[config.mk]
export PLATFORM = ihp-sg13g2
export DESIGN_NAME = key_display_buf
export DESIGN_NICKNAME = d
export VERILOG_FILES = /design/src/rtl/key_pkg.sv /design/src/rtl/hex7seg.sv /design/src/rtl/key_display_buf.sv
export SDC_FILE = /design/constraint.sdc
export NUM_CORES = 1
export LEC_CHECK = 0
export BUFFER_PORTS_ARGS = -buffer_cell sg13g2_buf_2
export CAP_MARGIN = 30
export CORE_MARGIN = 20
export CORE_UTILIZATION = 35
export CTS_BUF_LIST = sg13g2_buf_4 sg13g2_buf_8
export DETAILED_ROUTE_END_ITERATION = 16
export SLEW_MARGIN = 10
export SYNTH_ARGS = -nofsm -noshare
export SYNTH_HDL_FRONTEND = slang
export SYNTH_SLANG_ARGS = --single-unit
[constraint.sdc]
create_clock -name clk -period 2.9 [get_ports clk]
set_input_delay 0.29 -clock clk [delete_from_list [all_inputs] [get_ports clk]]
set_output_delay 0.29 -clock clk [all_outputs]
set_load 0.005 [all_outputs]
[src/rtl/key_pkg.sv]
// Shared types and constants for the scan-code display buffer.
package key_pkg;

  typedef enum logic [1:0] {
    ST_IDLE  = 2'd0,
    ST_HELD  = 2'd1,
    ST_BREAK = 2'd2
  } kbd_state_t;

  localparam logic [7:0] BREAK_CODE = 8'hF0;
  localparam logic [6:0] SEG_BLANK  = 7'h7F;

endpackage

[src/rtl/hex7seg.sv]
// Hex nibble to active-low 7-segment pattern, bit order {g,f,e,d,c,b,a}.
module hex7seg (
  input  logic [3:0] nibble,
  output logic [6:0] seg_c
);

  always_comb begin
    seg_c = 7'h7F;
    unique case (nibble)
      4'h0: seg_c = 7'h40;
      4'h1: seg_c = 7'h79;
      4'h2: seg_c = 7'h24;
      4'h3: seg_c = 7'h30;
      4'h4: seg_c = 7'h19;
      4'h5: seg_c = 7'h12;
      4'h6: seg_c = 7'h02;
      4'h7: seg_c = 7'h78;
      4'h8: seg_c = 7'h00;
      4'h9: seg_c = 7'h10;
      4'hA: seg_c = 7'h08;
      4'hB: seg_c = 7'h03;
      4'hC: seg_c = 7'h46;
      4'hD: seg_c = 7'h21;
      4'hE: seg_c = 7'h06;
      4'hF: seg_c = 7'h0E;
      default: seg_c = 7'h7F;
    endcase
  end

endmodule

[src/rtl/key_display_buf.sv]
// Keyboard scan-byte history shown as hex digits, with a key-press counter.
// Optional break/repeat filter enabled by macro KEY_DISPLAY_BREAK_FILTER_EN.
module key_display_buf
  import key_pkg::*;
#(
  parameter int unsigned N_BYTES = 3,
  parameter int unsigned CNT_W   = 8
) (
  input  logic                    clk,
  input  logic                    rst,
  input  logic                    in_valid,
  input  logic [7:0]              in_data,
  output logic                    in_ready,
  input  logic                    clear,
  output logic [14*N_BYTES-1:0]   hex,
  output logic [CNT_W-1:0]        count,
  output logic                    pressed
);

  localparam int unsigned N_DIGITS = 2 * N_BYTES;

  logic [N_BYTES-1:0][7:0] data_q;
  logic [N_BYTES-1:0]      written_q;
  logic                    xfer_c;
  logic                    shift_c;

  assign in_ready = !rst && !clear;
  assign xfer_c   = in_valid && in_ready;

`ifdef KEY_DISPLAY_BREAK_FILTER_EN
  kbd_state_t state_q;

  // A transfer shifts only for a fresh make code; break sequences and repeats are swallowed.
  always_comb begin
    shift_c = 1'b0;
    if (xfer_c && state_q != ST_BREAK && in_data != BREAK_CODE)
      shift_c = !(state_q == ST_HELD && in_data == data_q[0]);
  end

  always_ff @(posedge clk) begin
    if (rst || clear) begin
      state_q <= ST_IDLE;
      pressed <= 1'b0;
    end else if (xfer_c) begin
      unique case (state_q)
        ST_BREAK: begin
          state_q <= ST_IDLE;
          pressed <= 1'b0;
        end
        default: begin
          if (in_data == BREAK_CODE) begin
            state_q <= ST_BREAK;
            pressed <= 1'b0;
          end else begin
            state_q <= ST_HELD;
            pressed <= 1'b1;
          end
        end
      endcase
    end
  end
`else
  assign shift_c = xfer_c;
  assign pressed = 1'b0;
`endif

  always_ff @(posedge clk) begin
    if (rst || clear) begin
      data_q    <= '0;
      written_q <= '0;
      count     <= '0;
    end else if (shift_c) begin
      for (int unsigned i = N_BYTES - 1; i > 0; i--) begin
        data_q[i]    <= data_q[i-1];
        written_q[i] <= written_q[i-1];
      end
      data_q[0]    <= in_data;
      written_q[0] <= 1'b1;
      count        <= count + CNT_W'(1);
    end
  end

  // Even digits take the low nibble of a slot, odd digits the high nibble.
  for (genvar k = 0; k < N_DIGITS; k++) begin : g_digit
    logic [3:0] nibble;
    logic [6:0] seg;

    if (k % 2 == 0) begin : g_lo
      assign nibble = data_q[k/2][3:0];
    end else begin : g_hi
      assign nibble = data_q[k/2][7:4];
    end

    hex7seg u_hex7seg (
      .nibble (nibble),
      .seg_c  (seg)
    );

    assign hex[7*k +: 7] = written_q[k/2] ? seg : SEG_BLANK;
  end

endmodule
### Yosys cells after proc, flatten, opt, wreduce, memory -nomap -nowiden

Memory sizes are Yosys's and may differ from the RTL's. A register that Yosys moved wholly into a read port is not among the register bits.
Index checks and enable logic that the tools add are counted.

| storage, ports and cells | value |
|---|---|
| register bits after elaboration | 35 |
| memory bits (read-only) | 672 |
| input port bits | 12 |
| word-level logic and storage cells | 35 |
| memories | 6 |

| cells by class | value |
|---|---|
| $add $sub $neg | 1 |
| multiplexer cells | 18 |
| reductions and logical operators | 5 |

Memories:

| name | depth | width | rd ports | clocked after memory_dff | wr ports | line | text |
|---|---|---|---|---|---|---|---|
| (name not given) | 16 | 7 | 1 | 1 | 0 | hex7seg.sv:9 | `unique case (nibble)` |
| (name not given) | 16 | 7 | 1 | 1 | 0 | hex7seg.sv:9 |  |
| (name not given) | 16 | 7 | 1 | 1 | 0 | hex7seg.sv:9 |  |
| (name not given) | 16 | 7 | 1 | 1 | 0 | hex7seg.sv:9 |  |
| (name not given) | 16 | 7 | 1 | 1 | 0 | hex7seg.sv:9 |  |
| (name not given) | 16 | 7 | 1 | 1 | 0 | hex7seg.sv:9 |  |

Operators with widths:

| kind | count |
|---|---|
| $mux W4 | 12 |
| $mux W7 | 6 |
| $add A8 B1 Y8 const B | 1 |
| $logic_and A1 B1 Y1 | 2 |
| $logic_not A1 Y1 | 2 |
| $logic_or A1 B1 Y1 | 1 |

### Logic depth before layout (Yosys ltp)

Gate-level depths: netlist of run 1.

| logic depth | value |
|---|---|
| depth after elaboration | 5 |
| depth in mapped cells | 8 |
| mapped depth without buffers | 5 |

### Cells and area by module

Synthesis of run 1 repeated with hierarchy kept, for this count alone.

| unflattened totals | value |
|---|---|
| cell total of the unflattened synthesis | 428 |
| area total of the unflattened synthesis | 5,885.4 um2 |

Modules (own cells, without submodules):

| module | instances | cells an instance | area an instance (um2) |
|---|---|---|---|
| key_display_buf | 1 | 201 | 3,202.4 |
| hex7seg at g_digit[1].u_hex7seg ... | 5 | 38 | 448.1 |
| hex7seg at g_digit[0].u_hex7seg | 1 | 37 | 442.6 |

### Worst setup path after synthesis of run 1

No wires, ideal clock.

| timing path | value |
|---|---|
| path type | input port to flip-flop |
| start | input port in_valid |
| end | register, netlist name g_digit[5].u_hex7seg.seg_c[0] |
| library setup time | 127 ps |
| arrival time | 983 ps |
| slack | 1,790 ps |
| stages on the path | 7 |
| path buffers | 3 |
| path through | buf_16 -> buf_16 -> mux2_2 -> buf_8 -> nor2b_1 -> or4_1 -> a21oi_1 |

| on the way | value |
|---|---|
| longest elaborated chain between the ends | 3 |

RTL lines:

| what | line | text |
|---|---|---|
| start: declaration | key_display_buf.sv:11 | `input logic in_valid,` |
| $logic_and A1 B1 Y1 | key_display_buf.sv:28 | `assign xfer_c = in_valid && in_ready;` |
| $mux W4 (no line) (2 in a row) | - |  |

Every way passes these cells.
A chain may end at the register's enable or synchronous reset.

### Worst setup path in the final report of run 1

| timing path | value |
|---|---|
| start | input port in_valid |
| end | register, netlist name g_digit[5].u_hex7seg.seg_c[0] |

| on the way | value |
|---|---|
| longest elaborated chain between the ends | 3 |

RTL lines:

| what | line |
|---|---|
| $logic_and A1 B1 Y1 | key_display_buf.sv:28 |
| $mux W4 (no line) (2 in a row) | - |

Every way passes these cells.

==> flow_summary.html, run 1 <==
<table>
<tr><th>Metric</th><th>Value</th></tr>
<tr><th colspan="2">GRT</th></tr>
<tr><td>GRT Metal2 Usage</td><td>13.42%</td></tr>
<tr><td>Metal3 track demand over resource</td><td>8.117%</td></tr>
<tr><td>Antenna violations before repair</td><td>0</td></tr>
<tr><td>Global-route wire length before repair</td><td>22440 um</td></tr>
<tr><td>All-layer global routing usage</td><td>5.251%</td></tr>
<tr><td>Number of global-route vias before repair</td><td>3683</td></tr>
<tr><td>GRT Metal4 Usage</td><td>0.04785%</td></tr>
<tr><td>Maximum number of pins on one net before global-route repair</td><td>17</td></tr>
<tr><td>Gr busiest metal</td><td>Metal2</td></tr>
<tr><td>GR Overflow Total</td><td>0</td></tr>
<tr><th colspan="2">Floorplanning</th></tr>
<tr><td>Height of the chip</td><td>193.8 um</td></tr>
<tr><td>Die ar.</td><td>37550 um2</td></tr>
<tr><td>Die width</td><td>193.8 um</td></tr>
<tr><td>Number of placement rows</td><td>39</td></tr>
<tr><td>Initial Utilization</td><td>36.55%</td></tr>
<tr><td>Area inside the core boundary</td><td>22640 um2</td></tr>
<tr><td>Number of tap cells added at floorplan</td><td>0</td></tr>
<tr><td>Count of boundary I/O pins</td><td>64</td></tr>
<tr><th colspan="2">Route</th></tr>
<tr><td>Routed length per instance</td><td>21.52 um</td></tr>
<tr><td>Routed Wire Length</td><td>13880 um</td></tr>
<tr><td>Iteration count of the initial detailed-routing pass</td><td>4</td></tr>
<tr><td>Post-detailed-route count of antenna-violating nets</td><td>0</td></tr>
<tr><td>Count of unresolved DRC violations after routing</td><td>0</td></tr>
<tr><td>1st-iter DRT viols</td><td>242</td></tr>
<tr><td>Vias per std cell</td><td>5.557</td></tr>
<tr><td>Total vias in the final route</td><td>3584</td></tr>
<tr><th colspan="2">Power and ir drop</th></tr>
<tr><td>P_leak</td><td>0.8650 uW</td></tr>
<tr><td>Switching power of the nets</td><td>362.7 uW</td></tr>
<tr><td>P per Cell Area</td><td>246.2 nW/um2</td></tr>
<tr><td>Fraction of power consumed by combinational cells</td><td>6.3%</td></tr>
<tr><td>Share of total power in sequential cells</td><td>63.1%</td></tr>
<tr><td>Peak supply drop</td><td>0.002896 V</td></tr>
<tr><td>Clk network pwr share</td><td>30.6%</td></tr>
<tr><td>Switching fraction of total power</td><td>15.75%</td></tr>
<tr><td>Internal power</td><td>1939 uW</td></tr>
<tr><th colspan="2">STA</th></tr>
<tr><td>Final setup violation count</td><td>0</td></tr>
<tr><td>Time the final worst path needs with I/O delays and setup</td><td>1.443 ns</td></tr>
<tr><td>Actual transition at the worst max-transition pin</td><td>0.2211 ns</td></tr>
<tr><td>Unrepaired setup endpoints after global routing</td><td>false</td></tr>
<tr><td>Total Neg Setup Slack</td><td>0 ns</td></tr>
<tr><td>Tightest slew margin relative to the limit</td><td>91.18%</td></tr>
<tr><td>Maximum clock skew at final layout</td><td>0.004075 ns</td></tr>
<tr><td>Final worst path period share</td><td>49.75%</td></tr>
<tr><td>Total count of max-transition violations in the final report</td><td>0</td></tr>
<tr><td>Final number of hold-violating endpoints</td><td>0</td></tr>
<tr><td>Max-fanout violation count</td><td>1</td></tr>
<tr><td>Highest Clock Rate</td><td>0.6931 GHz</td></tr>
<tr><th colspan="2">Synth</th></tr>
<tr><td>Syn Inst Count</td><td>485</td></tr>
<tr><td>Synthesis Warnings</td><td>1</td></tr>
<tr><td>Most frequent cells after synthesis</td><td>sg13g2_dfrbpq_1 (77), sg13g2_nand2b_1 (55), sg13g2_a21oi_1 (46)</td></tr>
<tr><td>Most frequently used flop master after synthesis</td><td>sg13g2_dfrbpq_1</td></tr>
<tr><td>Area share of xor/xnor cells in the synthesized design</td><td>1.754%</td></tr>
<tr><td>Mux share of post-synthesis cell area</td><td>6.708%</td></tr>
<tr><td>Mean instance size in the synthesized netlist</td><td>17.07 um2</td></tr>
<tr><td>Portion of the post-synthesis area used by sequential elements</td><td>45.58%</td></tr>
<tr><td>Netlist cell types</td><td>37</td></tr>
<tr><td>Simple-gate portion of the synthesized area</td><td>23.24%</td></tr>
<tr><td>Library cell occupying the most area in the post-synthesis netlist</td><td>sg13g2_dfrbpq_1</td></tr>
<tr><td>Compound-Gate Fraction of Synth Area</td><td>12.16%</td></tr>
<tr><td>Seq cells post-synth</td><td>77</td></tr>
<tr><td>Cell area after technology mapping</td><td>8277 um2</td></tr>
<tr><td>Post-synth top area share</td><td>45.58%</td></tr>
<tr><td>Most repeated cell in the gate-level netlist after synthesis</td><td>sg13g2_dfrbpq_1</td></tr>
<tr><td>Area contributors post-synth</td><td>sg13g2_dfrbpq_1 (46%), sg13g2_nand2b_1 (6.0%), sg13g2_a21oi_1 (5.0%), sg13g2_mux2_2 (3.9%), sg13g2_nor2b_1 (3.2%)</td></tr>
<tr><td>Dominant combinational cell family by area after synthesis</td><td>simple AND/OR/NAND/NOR gates</td></tr>
<tr><th colspan="2">Cells and area</th></tr>
<tr><td>Antenna cells</td><td>0</td></tr>
<tr><td>Layout overhead on the synthesized area</td><td>13.02%</td></tr>
<tr><td>Share of final-layout standard cells stronger than drive strength 1</td><td>19.07%</td></tr>
<tr><td>Sequential standard cell area</td><td>3772 um2</td></tr>
<tr><td>Area taken by multi-input logic gates</td><td>3631 um2</td></tr>
<tr><td>Final core utilization</td><td>41.31%</td></tr>
<tr><td>Number of fill cells in the layout</td><td>1429</td></tr>
<tr><td>Nets@finish</td><td>656</td></tr>
<tr><th colspan="2">Clocking</th></tr>
<tr><td>Clock transition at the registers of the reported paths</td><td>0.03 ns</td></tr>
<tr><td>Clock insertion delay at the later pin of the skew report</td><td>0.23 ns</td></tr>
<tr><td>TritonCTS clock tree</td><td>built</td></tr>
<tr><td>Post-cts hold buffer count</td><td>0</td></tr>
<tr><td>Total setup buffers inserted after CTS</td><td>0</td></tr>
<tr><td>Number of H-tree branching levels</td><td>4</td></tr>
<tr><td>Number of sinks on the clock net</td><td>77</td></tr>
<tr><td>PostCTS Resize Cnt</td><td>0</td></tr>
<tr><td>CTS root buffer</td><td>sg13g2_buf_8</td></tr>
<tr><td>Number of buffers created by CTS</td><td>17</td></tr>
<tr><td>Worst-case clock buffer depth</td><td>2</td></tr>
<tr><th colspan="2">Worst setup path</th></tr>
<tr><td>Type of origin of the critical path</td><td>input port</td></tr>
<tr><td>Arrival @ worst endpoint</td><td>1.55 ns</td></tr>
<tr><td>Worst Setup Path Type</td><td>input port to flip-flop</td></tr>
<tr><td>Data required time at the worst endpoint</td><td>3.00 ns</td></tr>
<tr><td>Worst reg2reg setup slack</td><td>1.80 ns</td></tr>
<tr><td>Endpoint class of the critical path</td><td>flip-flop</td></tr>
<tr><td>Largest fanout of any net on the critical path</td><td>8</td></tr>
<tr><th colspan="2">Status</th></tr>
<tr><td>Status</td><td>finished, violations left</td></tr>
<tr><td>Violations in the final reports</td><td>fanout limit</td></tr>
<tr><th colspan="2">Place</th></tr>
<tr><td>Buffers on Ports</td><td>62</td></tr>
<tr><td>DP HPWL</td><td>10950 um</td></tr>
<tr><td>Routability Congestion</td><td>0.4996</td></tr>
<tr><th colspan="2">Worst hold path</th></tr>
<tr><td>Worst min-delay path category</td><td>input port to flip-flop</td></tr>
<tr><th colspan="2">Run</th></tr>
<tr><td>Maxcap violations</td><td>0</td></tr>
</table>
[state kept, by name (all words and copies together) (netlist names)]
name                     count
g_digit.u_hex7seg.seg_c     42
data_q                      24
written_q                    3
count                        8
[kinds of logic after synthesis]
| logic type | count (synthesis) |
|---|---|
| other | 2 |
| xor gates and xnor gates | 10 |
| buffers and inverters | 56 |
| DFF | 77 |
| AOI/OAI and AO/OA | 101 |
| and+or+nand+nor | 210 |
| muxes | 29 |
[worst paths after layout]
check                                  start                       endpoint  cells after the start
worst max-delay path                in_valid  g_digit[5].u_hex7seg.seg_c[0]                      9
worst min register to register  written_q[1]                   written_q[1]                      2
worst min-delay path                in_valid                   written_q[1]                      3
worst max register to register    data_q[14]  g_digit[5].u_hex7seg.seg_c[3]                      5
[layout make-up]
class / count / area share, %
flip-flops and latches: 77 / 40.32
multi-input cells: 350 / 38.81
repair buffers: 111 / 9.814
tie cells: 78 / 6.051
clock buffers: 17 / 4.286
inverters: 9 / 0.5431
clock inverters: 3 / 0.1746
[placed cells by master, fill, tap and decap left out, drive strengths merged]
cell,Yosys,routed
nand4,4,4
buf,47,128
and3,1,1
and2,21,21
a22oi,23,23
nor3,7,7
tiehi,1,77
xor2,2,2
a21oi,49,49
inv,9,12
o21ai,23,23
nor4,2,2
or2,4,4
mux2,29,29
or3,1,1
nor2,42,42
nor2b,42,42
dfrbpq,77,77
tielo,1,1
nand3,15,15
nand2,14,14
or4,1,1
nand2b,56,56
xnor2,8,8
a221oi,6,6
[worst max-delay path: stages]
cell and delay (ns):
sg13g2_buf_2 0.09, sg13g2_buf_1 0.13, sg13g2_buf_1 0.17, sg13g2_buf_1 0.16, sg13g2_mux2_2 0.21, sg13g2_buf_1 0.15
sg13g2_nor2b_1 0.10, sg13g2_or4_1 0.18, sg13g2_a21oi_1 0.06
[layer usage]
layer / up-vias / routed length [um]
Metal5: - / 7
Metal4: 2 / 374
Metal3: 86 / 6146
Metal2: 1564 / 7354
Metal1: 1932 / -
[stage by stage]
| step | instances | cell area, um2 | hold WS, ns | power (uW) | worst slack (ns) |
|---|---|---|---|---|---|
| after floorplan | 561 | 8829 | 0.3060 | 1598 | 1.790 |
| after global placement | 625 | 8938 | 0.2915 | 1607 | 1.271 |
| after detailed placement | 625 | 8938 | 0.3034 | 1611 | 1.227 |
| after CTS | 645 | 9355 | 0.2688 | 2327 | 1.474 |
| after global routing | 645 | 9355 | 0.2889 | 2387 | 1.388 |
| final | 645 | 9355 | 0.2841 | 2303 | 1.457 |
[power by group through the flow]
stage	clock, uW	sequential [uW]	combinational [uW]
after floorplan	0	1460	133
after global placement	0	1470	140
after detailed placement	0	1470	144
after CTS	728	1450	145
after global routing	771	1450	163
final	704	1450	145
(Power assumes the default switching activity.)
==> run 2, diff against run 1 <==
--- a/config.mk
+++ b/config.mk
@@ -5,6 +5,7 @@
 export SDC_FILE = /design/constraint.sdc
 export NUM_CORES = 1
 export LEC_CHECK = 0
+export ABC_AREA = 1
 export BUFFER_PORTS_ARGS = -buffer_cell sg13g2_buf_2
 export CAP_MARGIN = 30
 export CORE_MARGIN = 20
==> constraint.sdc (replaced) <==
create_clock -name clk -period 1.5 [get_ports clk]
set_input_delay 0.15 -clock clk [delete_from_list [all_inputs] [get_ports clk]]
set_output_delay 0.15 -clock clk [all_outputs]
set_load 0.005 [all_outputs]
==> flow_summary.html, run 2 <==
<table>
<tr><th>Metric</th><th>Value</th></tr>
<tr><th colspan="2">Floorplanning</th></tr>
<tr><td>Number of placement rows</td><td>38 (was 39)</td></tr>
<tr><td>Area inside the core boundary</td><td>21240 um2 (was 22640 um2)</td></tr>
<tr><td>Die ar.</td><td>35350 um2 (was 37550 um2)</td></tr>
<tr><td>Count of boundary I/O pins</td><td>64 (unchanged)</td></tr>
<tr><td>Die width</td><td>188.0 um (was 193.8 um)</td></tr>
<tr><td>Number of tap cells added at floorplan</td><td>0 (unchanged)</td></tr>
<tr><td>Height of the chip</td><td>188.0 um (was 193.8 um)</td></tr>
<tr><td>Initial Utilization</td><td>36.11% (was 36.55%)</td></tr>
<tr><th colspan="2">Power and ir drop</th></tr>
<tr><td>P per Cell Area</td><td>483.2 nW/um2 (was 246.2 nW/um2)</td></tr>
<tr><td>Peak supply drop</td><td>0.01040 V (was 0.002896 V)</td></tr>
<tr><td>P_leak</td><td>0.7856 uW (was 0.8650 uW)</td></tr>
<tr><th colspan="2">Clocking</th></tr>
<tr><td>Clock insertion delay at the later pin of the skew report</td><td>0.23 ns (about the same)</td></tr>
<tr><td>Clock transition at the registers of the reported paths</td><td>0.03 ns (about the same)</td></tr>
<tr><td>Number of buffers created by CTS</td><td>17 (unchanged)</td></tr>
<tr><td>Number of H-tree branching levels</td><td>4 (unchanged)</td></tr>
<tr><td>Worst-case clock buffer depth</td><td>2 (unchanged)</td></tr>
<tr><td>PostCTS Resize Cnt</td><td>0 (unchanged)</td></tr>
<tr><td>CTS root buffer</td><td>sg13g2_buf_8 (unchanged)</td></tr>
<tr><td>Post-cts hold buffer count</td><td>0 (unchanged)</td></tr>
<tr><td>Total setup buffers inserted after CTS</td><td>0 (unchanged)</td></tr>
<tr><td>Number of sinks on the clock net</td><td>77 (unchanged)</td></tr>
<tr><td>TritonCTS clock tree</td><td>built (unchanged)</td></tr>
<tr><th colspan="2">Synth</th></tr>
<tr><td>Area contributors post-synth</td><td>sg13g2_dfrbpq_1 (49%), sg13g2_nand2_1 (14%), sg13g2_nand2b_1 (5.6%), sg13g2_nor2_1 (4.0%), sg13g2_inv_1 (3.8%) (was sg13g2_dfrbpq_1 (46%), sg13g2_nand2b_1 (6.0%), sg13g2_a21oi_1 (5.0%), sg13g2_mux2_2 (3.9%), sg13g2_nor2b_1 (3.2%))</td></tr>
<tr><td>Most repeated cell in the gate-level netlist after synthesis</td><td>sg13g2_nand2_1 (was sg13g2_dfrbpq_1)</td></tr>
<tr><td>Cell area after technology mapping</td><td>7668 um2 (was 8277 um2)</td></tr>
<tr><td>Most frequent cells after synthesis</td><td>sg13g2_nand2_1 (153), sg13g2_dfrbpq_1 (77), sg13g2_inv_1 (54) (was sg13g2_dfrbpq_1 (77), sg13g2_nand2b_1 (55), sg13g2_a21oi_1 (46))</td></tr>
<tr><td>Most frequently used flop master after synthesis</td><td>sg13g2_dfrbpq_1 (unchanged)</td></tr>
<tr><td>Netlist cell types</td><td>27 (was 37)</td></tr>
<tr><td>Seq cells post-synth</td><td>77 (unchanged)</td></tr>
<tr><td>Mean instance size in the synthesized netlist</td><td>14.25 um2 (was 17.07 um2)</td></tr>
<tr><td>Portion of the post-synthesis area used by sequential elements</td><td>49.20% (was 45.58%)</td></tr>
<tr><td>Library cell occupying the most area in the post-synthesis netlist</td><td>sg13g2_dfrbpq_1 (unchanged)</td></tr>
<tr><td>Post-synth top area share</td><td>49.20% (was 45.58%)</td></tr>
<tr><td>Synthesis Warnings</td><td>1 (unchanged)</td></tr>
<tr><td>Syn Inst Count</td><td>538 (was 485)</td></tr>
<tr><th colspan="2">Run</th></tr>
<tr><td>Maxcap violations</td><td>0 (unchanged)</td></tr>
<tr><th colspan="2">Route</th></tr>
<tr><td>Iteration count of the initial detailed-routing pass</td><td>4 (unchanged)</td></tr>
<tr><td>1st-iter DRT viols</td><td>172 (was 242)</td></tr>
<tr><td>Routed Wire Length</td><td>13360 um (was 13880 um)</td></tr>
<tr><td>Total vias in the final route</td><td>3624 (was 3584)</td></tr>
<tr><td>Routed length per instance</td><td>18.87 um (was 21.52 um)</td></tr>
<tr><td>Count of unresolved DRC violations after routing</td><td>0 (unchanged)</td></tr>
<tr><td>Vias per std cell</td><td>5.119 (was 5.557)</td></tr>
<tr><td>Post-detailed-route count of antenna-violating nets</td><td>0 (unchanged)</td></tr>
<tr><th colspan="2">Cells and area</th></tr>
<tr><td>Layout overhead on the synthesized area</td><td>18.50% (was 13.02%)</td></tr>
<tr><td>Commonest non-fill, non-tap cell in the layout</td><td>sg13g2_nand2_1</td></tr>
<tr><td>Share of final-layout standard cells stronger than drive strength 1</td><td>16.53% (was 19.07%)</td></tr>
<tr><td>Antenna cells</td><td>0 (unchanged)</td></tr>
<tr><td>Final core utilization</td><td>42.79% (was 41.31%)</td></tr>
<tr><td>Number of flip-flops under the largest register name</td><td>42 (unchanged)</td></tr>
<tr><td>Post-route insts no fill</td><td>708 (was 645)</td></tr>
<tr><td>Nets@finish</td><td>719 (was 656)</td></tr>
<tr><td>Most frequent cells in the layout</td><td>sg13g2_nand2_1 (153), sg13g2_dfrbpq_1 (77), sg13g2_tiehi (77) (was sg13g2_dfrbpq_1 (77), sg13g2_tiehi (77), sg13g2_buf_2 (62))</td></tr>
<tr><th colspan="2">GRT</th></tr>
<tr><td>Global-route wire length before repair</td><td>21510 um (was 22440 um)</td></tr>
<tr><td>Number of global-route vias before repair</td><td>3626 (was 3683)</td></tr>
<tr><td>GR Overflow Total</td><td>0 (unchanged)</td></tr>
<tr><td>Antenna violations before repair</td><td>0 (unchanged)</td></tr>
<tr><td>All-layer global routing usage</td><td>5.186% (was 5.251%)</td></tr>
<tr><td>Maximum number of pins on one net before global-route repair</td><td>17 (unchanged)</td></tr>
<tr><th colspan="2">Worst setup path</th></tr>
<tr><td>Worst Setup Path Type</td><td>input port to flip-flop (unchanged)</td></tr>
<tr><td>Type of origin of the critical path</td><td>input port (unchanged)</td></tr>
<tr><td>Arrival @ worst endpoint</td><td>1.28 ns (was 1.55 ns)</td></tr>
<tr><td>Data required time at the worst endpoint</td><td>1.61 ns (was 3.00 ns)</td></tr>
<tr><td>Endpoint class of the critical path</td><td>flip-flop (unchanged)</td></tr>
<tr><td>Largest fanout of any net on the critical path</td><td>6 (was 8)</td></tr>
<tr><th colspan="2">Place</th></tr>
<tr><td>Buffers on Ports</td><td>62 (unchanged)</td></tr>
<tr><td>Placed cell count</td><td>688 (was 625)</td></tr>
<tr><td>Routability Congestion</td><td>0.5108 (was 0.4996)</td></tr>
<tr><td>Post-Place Setup Slack</td><td>0.1139 ns (was 1.227 ns)</td></tr>
<tr><td>DP HPWL</td><td>10950 um (about the same)</td></tr>
<tr><th colspan="2">Status</th></tr>
<tr><td>Status</td><td>finished, violations left (unchanged)</td></tr>
<tr><td>Violations in the final reports</td><td>fanout limit (unchanged)</td></tr>
<tr><th colspan="2">STA</th></tr>
<tr><td>Final worst path period share</td><td>78.39%</td></tr>
<tr><td>Maximum clock skew at final layout</td><td>0.004029 ns (was 0.004075 ns)</td></tr>
<tr><td>Time the final worst path needs with I/O delays and setup</td><td>1.176 ns</td></tr>
<tr><td>Actual transition at the worst max-transition pin</td><td>0.3209 ns (was 0.2211 ns)</td></tr>
<tr><td>Tightest slew margin relative to the limit</td><td>87.20% (was 91.18%)</td></tr>
<tr><td>Post-Route Hold Slack</td><td>0.1735 ns (was 0.2841 ns)</td></tr>
<tr><td>Final setup violation count</td><td>0 (unchanged)</td></tr>
<tr><td>Unrepaired setup endpoints after global routing</td><td>false (unchanged)</td></tr>
<tr><td>Max-fanout violation count</td><td>1 (unchanged)</td></tr>
<tr><td>Final number of hold-violating endpoints</td><td>0 (unchanged)</td></tr>
<tr><td>Total Neg Setup Slack</td><td>0 ns (unchanged)</td></tr>
<tr><td>Final setup margin</td><td>0.3241 ns (was 1.457 ns)</td></tr>
<tr><td>Total count of max-transition violations in the final report</td><td>0 (unchanged)</td></tr>
<tr><td>Highest Clock Rate</td><td>0.8504 GHz</td></tr>
<tr><th colspan="2">Worst hold path</th></tr>
<tr><td>Worst min-delay path category</td><td>input port to flip-flop (unchanged)</td></tr>
</table>
[run 2: layer usage]
metal / vias to the layer above / share of wire [%] / GRT usage [%] / routed length [um]
Metal1: 1997 / - / - / -
Metal5: - / 0.030 / 0 / 4
Metal2: 1524 / 58 / 14.13 / 7720
Metal4: 2 / 3.6 / 0.1508 / 483
Metal3: 101 / 39 / 7.284 / 5152
[run 2: cell type report]
type / count / area (um2)
fill: 1366 / 12150
sequential: 77 / 3772
multi-input combinational: 378 / 3172
timing repair buffer: 91 / 778.4
tie: 78 / 566.1
clock buffer: 17 / 401.0
inverter: 64 / 381.0
clock inverter: 3 / 16.33
[run 2: logic make-up after synthesis]
kind of cell / Yosys count / synth area share [%]
buf+inv: 81 / 9.253
compound gates: 62 / 7.781
flops: 77 / 49.20
simple gates: 316 / 33.58
other cells: 2 / 0.1893
[run 2: final timing paths]
| check | start | endpoint | slack (ns) | cells after the start |
|---|---|---|---|---|
| setup reg to reg | data_q[11] | g_digit[2].u_hex7seg.seg_c[5] | 0.42 | 7 |
| hold reg to reg | written_q[0] | written_q[1] | 0.31 | 2 |
| hold / removal | in_data[0] | data_q[0] | 0.17 | 3 |
| setup / recovery | rst | g_digit[4].u_hex7seg.seg_c[3] | 0.32 | 11 |
[run 2: per-stage QoR]
| step | area [um2] | total power, uW |
|---|---|---|
| detailed placement | 8669 | 3059 |
| floorplan | 8219 | 3005 |
| global placement | 8669 | 3055 |
| CTS | 9087 | 4439 |
| global route | 9087 | 4542 |
| finish | 9087 | 4391 |
[run 2: critical path, cell delays in order]
cell and delay, ns:
sg13g2_buf_2 0.06, sg13g2_nor2_1 0.14, sg13g2_buf_1 0.18, sg13g2_buf_1 0.19, sg13g2_buf_1 0.16, sg13g2_nand2_2 0.09, sg13g2_inv_2 0.05, sg13g2_nand3_1 0.10
sg13g2_nand2_1 0.06, sg13g2_nand2_1 0.06, sg13g2_nand2_1 0.04
[run 2: where the power goes]
part	internal (uW)	total [uW]	switching, uW
clock	829	1360	528
sequential	2810	2820	8.94
combinational	78.3	211	133
==> run 3, diff against run 2 <==
==> constraint.sdc (replaced) <==
create_clock -name clk -period 1.2 [get_ports clk]
set_input_delay 0.12 -clock clk [delete_from_list [all_inputs] [get_ports clk]]
set_output_delay 0.12 -clock clk [all_outputs]
set_load 0.005 [all_outputs]
==> flow_summary.html, run 3 (synthesized netlist as in run 2, its figures left out) <==
<table>
<tr><th>Metric</th><th>Value</th></tr>
<tr><th colspan="2">Power and ir drop</th></tr>
<tr><td>Total power</td><td>5522 uW (was 4391 uW)</td></tr>
<tr><td>P_leak</td><td>0.7875 uW (was 0.7856 uW)</td></tr>
<tr><td>P per Cell Area</td><td>601.1 nW/um2 (was 483.2 nW/um2)</td></tr>
<tr><td>Peak supply drop</td><td>0.01538 V (was 0.01040 V)</td></tr>
<tr><th colspan="2">Cells and area</th></tr>
<tr><td>Commonest non-fill, non-tap cell in the layout</td><td>sg13g2_nand2_1 (unchanged)</td></tr>
<tr><td>Number of fill cells in the layout</td><td>1343 (was 1366)</td></tr>
<tr><td>Sequential standard cell area</td><td>3772 um2 (unchanged)</td></tr>
<tr><td>Number of flip-flops under the largest register name</td><td>42 (unchanged)</td></tr>
<tr><td>Nets@finish</td><td>723 (was 719)</td></tr>
<tr><td>Antenna cells</td><td>0 (unchanged)</td></tr>
<tr><td>Area taken by multi-input logic gates</td><td>3172 um2 (unchanged)</td></tr>
<tr><td>Final core utilization</td><td>43.26% (was 42.79%)</td></tr>
<tr><td>Post-route insts no fill</td><td>712 (was 708)</td></tr>
<tr><td>Layout overhead on the synthesized area</td><td>19.81% (was 18.50%)</td></tr>
<tr><td>Share of final-layout standard cells stronger than drive strength 1</td><td>17.42% (was 16.53%)</td></tr>
<tr><td>Most frequent cells in the layout</td><td>sg13g2_nand2_1 (153), sg13g2_dfrbpq_1 (77), sg13g2_tiehi (77) (unchanged)</td></tr>
<tr><th colspan="2">STA</th></tr>
<tr><td>Final number of hold-violating endpoints</td><td>0 (unchanged)</td></tr>
<tr><td>Highest Clock Rate</td><td>0.9532 GHz</td></tr>
<tr><td>Time the final worst path needs with I/O delays and setup</td><td>1.049 ns</td></tr>
<tr><td>Total Neg Setup Slack</td><td>0 ns (unchanged)</td></tr>
<tr><td>Final worst path period share</td><td>87.42%</td></tr>
<tr><td>Final setup violation count</td><td>0 (unchanged)</td></tr>
<tr><td>Max-fanout violation count</td><td>1 (unchanged)</td></tr>
<tr><td>Maximum clock skew at final layout</td><td>0.004257 ns (was 0.004029 ns)</td></tr>
<tr><td>Final setup margin</td><td>0.1509 ns (was 0.3241 ns)</td></tr>
<tr><td>Actual transition at the worst max-transition pin</td><td>0.2598 ns (was 0.3209 ns)</td></tr>
<tr><td>Total count of max-transition violations in the final report</td><td>0 (unchanged)</td></tr>
<tr><td>Tightest slew margin relative to the limit</td><td>89.64% (was 87.20%)</td></tr>
<tr><td>Unrepaired setup endpoints after global routing</td><td>false (unchanged)</td></tr>
<tr><th colspan="2">GRT</th></tr>
<tr><td>Maximum number of pins on one net before global-route repair</td><td>17 (unchanged)</td></tr>
<tr><td>All-layer global routing usage</td><td>5.406% (was 5.186%)</td></tr>
<tr><td>Number of global-route vias before repair</td><td>3640 (was 3626)</td></tr>
<tr><td>Antenna violations before repair</td><td>0 (unchanged)</td></tr>
<tr><td>Global-route wire length before repair</td><td>22150 um (was 21510 um)</td></tr>
<tr><td>GR Overflow Total</td><td>0 (unchanged)</td></tr>
<tr><th colspan="2">Worst setup path</th></tr>
<tr><td>Worst reg2reg path depth</td><td>8 (was 7)</td></tr>
<tr><td>Worst Setup Path Type</td><td>input port to flip-flop (unchanged)</td></tr>
<tr><td>Endpoint of the worst-slack reg-to-reg timing path</td><td>g_digit[2].u_hex7seg.seg_c[0] (was g_digit[2].u_hex7seg.seg_c[5])</td></tr>
<tr><td>FF-to-FF Start</td><td>data_q[9] (was data_q[11])</td></tr>
<tr><td>Data required time at the worst endpoint</td><td>1.30 ns (was 1.61 ns)</td></tr>
<tr><td>Type of origin of the critical path</td><td>input port (unchanged)</td></tr>
<tr><td>Endpoint class of the critical path</td><td>flip-flop (unchanged)</td></tr>
<tr><td>Arrival @ worst endpoint</td><td>1.15 ns (was 1.28 ns)</td></tr>
<tr><td>Largest fanout of any net on the critical path</td><td>8 (was 6)</td></tr>
<tr><td>Worst reg2reg setup slack</td><td>0.20 ns (was 0.42 ns)</td></tr>
<tr><th colspan="2">Clocking</th></tr>
<tr><td>Number of buffers created by CTS</td><td>17 (unchanged)</td></tr>
<tr><td>Number of H-tree branching levels</td><td>4 (unchanged)</td></tr>
<tr><td>Worst-case clock buffer depth</td><td>2 (unchanged)</td></tr>
<tr><td>Clock transition at the registers of the reported paths</td><td>0.03 ns (about the same)</td></tr>
<tr><td>Number of sinks on the clock net</td><td>77 (unchanged)</td></tr>
<tr><td>CTS root buffer</td><td>sg13g2_buf_8 (unchanged)</td></tr>
<tr><td>Post-cts hold buffer count</td><td>0 (unchanged)</td></tr>
<tr><td>Clock insertion delay at the later pin of the skew report</td><td>0.23 ns (about the same)</td></tr>
<tr><td>TritonCTS clock tree</td><td>built (unchanged)</td></tr>
<tr><th colspan="2">Place</th></tr>
<tr><td>Placed cell count</td><td>689 (was 688)</td></tr>
<tr><td>Routability Congestion</td><td>0.5131 (was 0.5108)</td></tr>
<tr><td>Buffers on Ports</td><td>62 (unchanged)</td></tr>
<tr><td>DP HPWL</td><td>11100 um (was 10950 um)</td></tr>
<tr><td>Post-Place Setup Slack</td><td>-0.04230 ns (was 0.1139 ns)</td></tr>
<tr><th colspan="2">Route</th></tr>
<tr><td>Post-detailed-route count of antenna-violating nets</td><td>0 (unchanged)</td></tr>
<tr><td>Total vias in the final route</td><td>3718 (was 3624)</td></tr>
<tr><td>Vias per std cell</td><td>5.222 (was 5.119)</td></tr>
<tr><td>Routed length per instance</td><td>19.48 um (was 18.87 um)</td></tr>
<tr><td>1st-iter DRT viols</td><td>219 (was 172)</td></tr>
<tr><td>Iteration count of the initial detailed-routing pass</td><td>4 (unchanged)</td></tr>
<tr><td>Routed Wire Length</td><td>13870 um (was 13360 um)</td></tr>
<tr><td>Count of unresolved DRC violations after routing</td><td>0 (unchanged)</td></tr>
<tr><th colspan="2">Floorplanning</th></tr>
<tr><td>Number of placement rows</td><td>38 (unchanged)</td></tr>
<tr><td>Area inside the core boundary</td><td>21240 um2 (unchanged)</td></tr>
<tr><td>Initial Utilization</td><td>36.11% (unchanged)</td></tr>
<tr><td>Count of boundary I/O pins</td><td>64 (unchanged)</td></tr>
<tr><td>Die ar.</td><td>35350 um2 (unchanged)</td></tr>
<tr><td>Die width</td><td>188.0 um (unchanged)</td></tr>
<tr><td>Height of the chip</td><td>188.0 um (unchanged)</td></tr>
<tr><td>Number of tap cells added at floorplan</td><td>0 (unchanged)</td></tr>
<tr><th colspan="2">Status</th></tr>
<tr><td>Status</td><td>finished, violations left (unchanged)</td></tr>
<tr><td>Violations in the final reports</td><td>fanout limit (unchanged)</td></tr>
<tr><th colspan="2">Run</th></tr>
<tr><td>Maxcap violations</td><td>0 (unchanged)</td></tr>
<tr><th colspan="2">Worst hold path</th></tr>
<tr><td>Worst min-delay path category</td><td>input port to flip-flop (unchanged)</td></tr>
<tr><td>Startpoint of the most critical hold path</td><td>in_valid (was in_data[0])</td></tr>
<tr><td>Worst min-delay path endpoint</td><td>written_q[2] (was data_q[0])</td></tr>
<tr><td>Hold-critical path depth</td><td>2 (was 3)</td></tr>
</table>
[run 3: changes by cell type in the layout (fill, tap and decap cells not counted), sizes merged]
cell | previous run | this run
buf | 108 | 112
[run 3: stage by stage]
stage | hold slack (ns) | area [um2]
after global routing | 0.1055 | 9186
after floorplan | 0.2690 | 8219
after detailed placement | 0.3097 | 8745
after global placement | 0.3073 | 8745
final | 0.1065 | 9186
after CTS | 0.09786 | 9163
[run 3: power by group]
| part | internal, uW | switching (uW) |
|---|---|---|
| clock | 1040 | 677 |
| sequential | 3520 | 14.3 |
| combinational | 110 | 167 |
[run 3: critical path, stage by stage]
cell,delay [ns]
sg13g2_buf_2,0.10
sg13g2_buf_8,0.11
sg13g2_buf_1,0.11
sg13g2_nand2_1,0.07
sg13g2_nand2_1,0.08
sg13g2_nand2_1,0.14
sg13g2_nor2_1,0.14
sg13g2_nand2_1,0.12
sg13g2_nand2_1,0.05
sg13g2_nand2_1,0.05
sg13g2_nand2_1,0.05
[run 3: cell type report]
| class | count | area share, % |
|---|---|---|
| inverters | 64 | 4.148 |
| flip-flops and latches | 77 | 41.06 |
| multi-input cells | 378 | 34.52 |
| repair buffers | 95 | 9.560 |
| clock inverters | 3 | 0.1778 |
| tie cells | 78 | 6.162 |
| clock buffers | 17 | 4.365 |
[run 3: how the worst max path moves through the flow]
stage | from | end | cells past startpoint
after CTS | data_q[14] | g_digit[3].u_hex7seg.seg_c[0] | 7
after global placement | in_valid | g_digit[2].u_hex7seg.seg_c[3] | 11
after global routing | written_q[0] | hex[6] | 3
after floorplan | in_valid | g_digit[2].u_hex7seg.seg_c[3] | 9
final | in_valid | g_digit[2].u_hex7seg.seg_c[0] | 11
after detailed placement | in_valid | g_digit[2].u_hex7seg.seg_c[3] | 11
[run 3: what timing repair did]
action | 4_1_cts | 5_1_grt
setup buffers | 0 | 3
gates resized for setup | 0 | 0
endpoints found under the setup margin | 0 | 1
[run 3: layer usage]
layer	routed length [um]	vias up	track usage, %
Metal3	5263	155	7.612
Metal4	818	2	0.3394
Metal1	-	2012	-
Metal2	7772	1549	14.52
Metal5	13	-	0
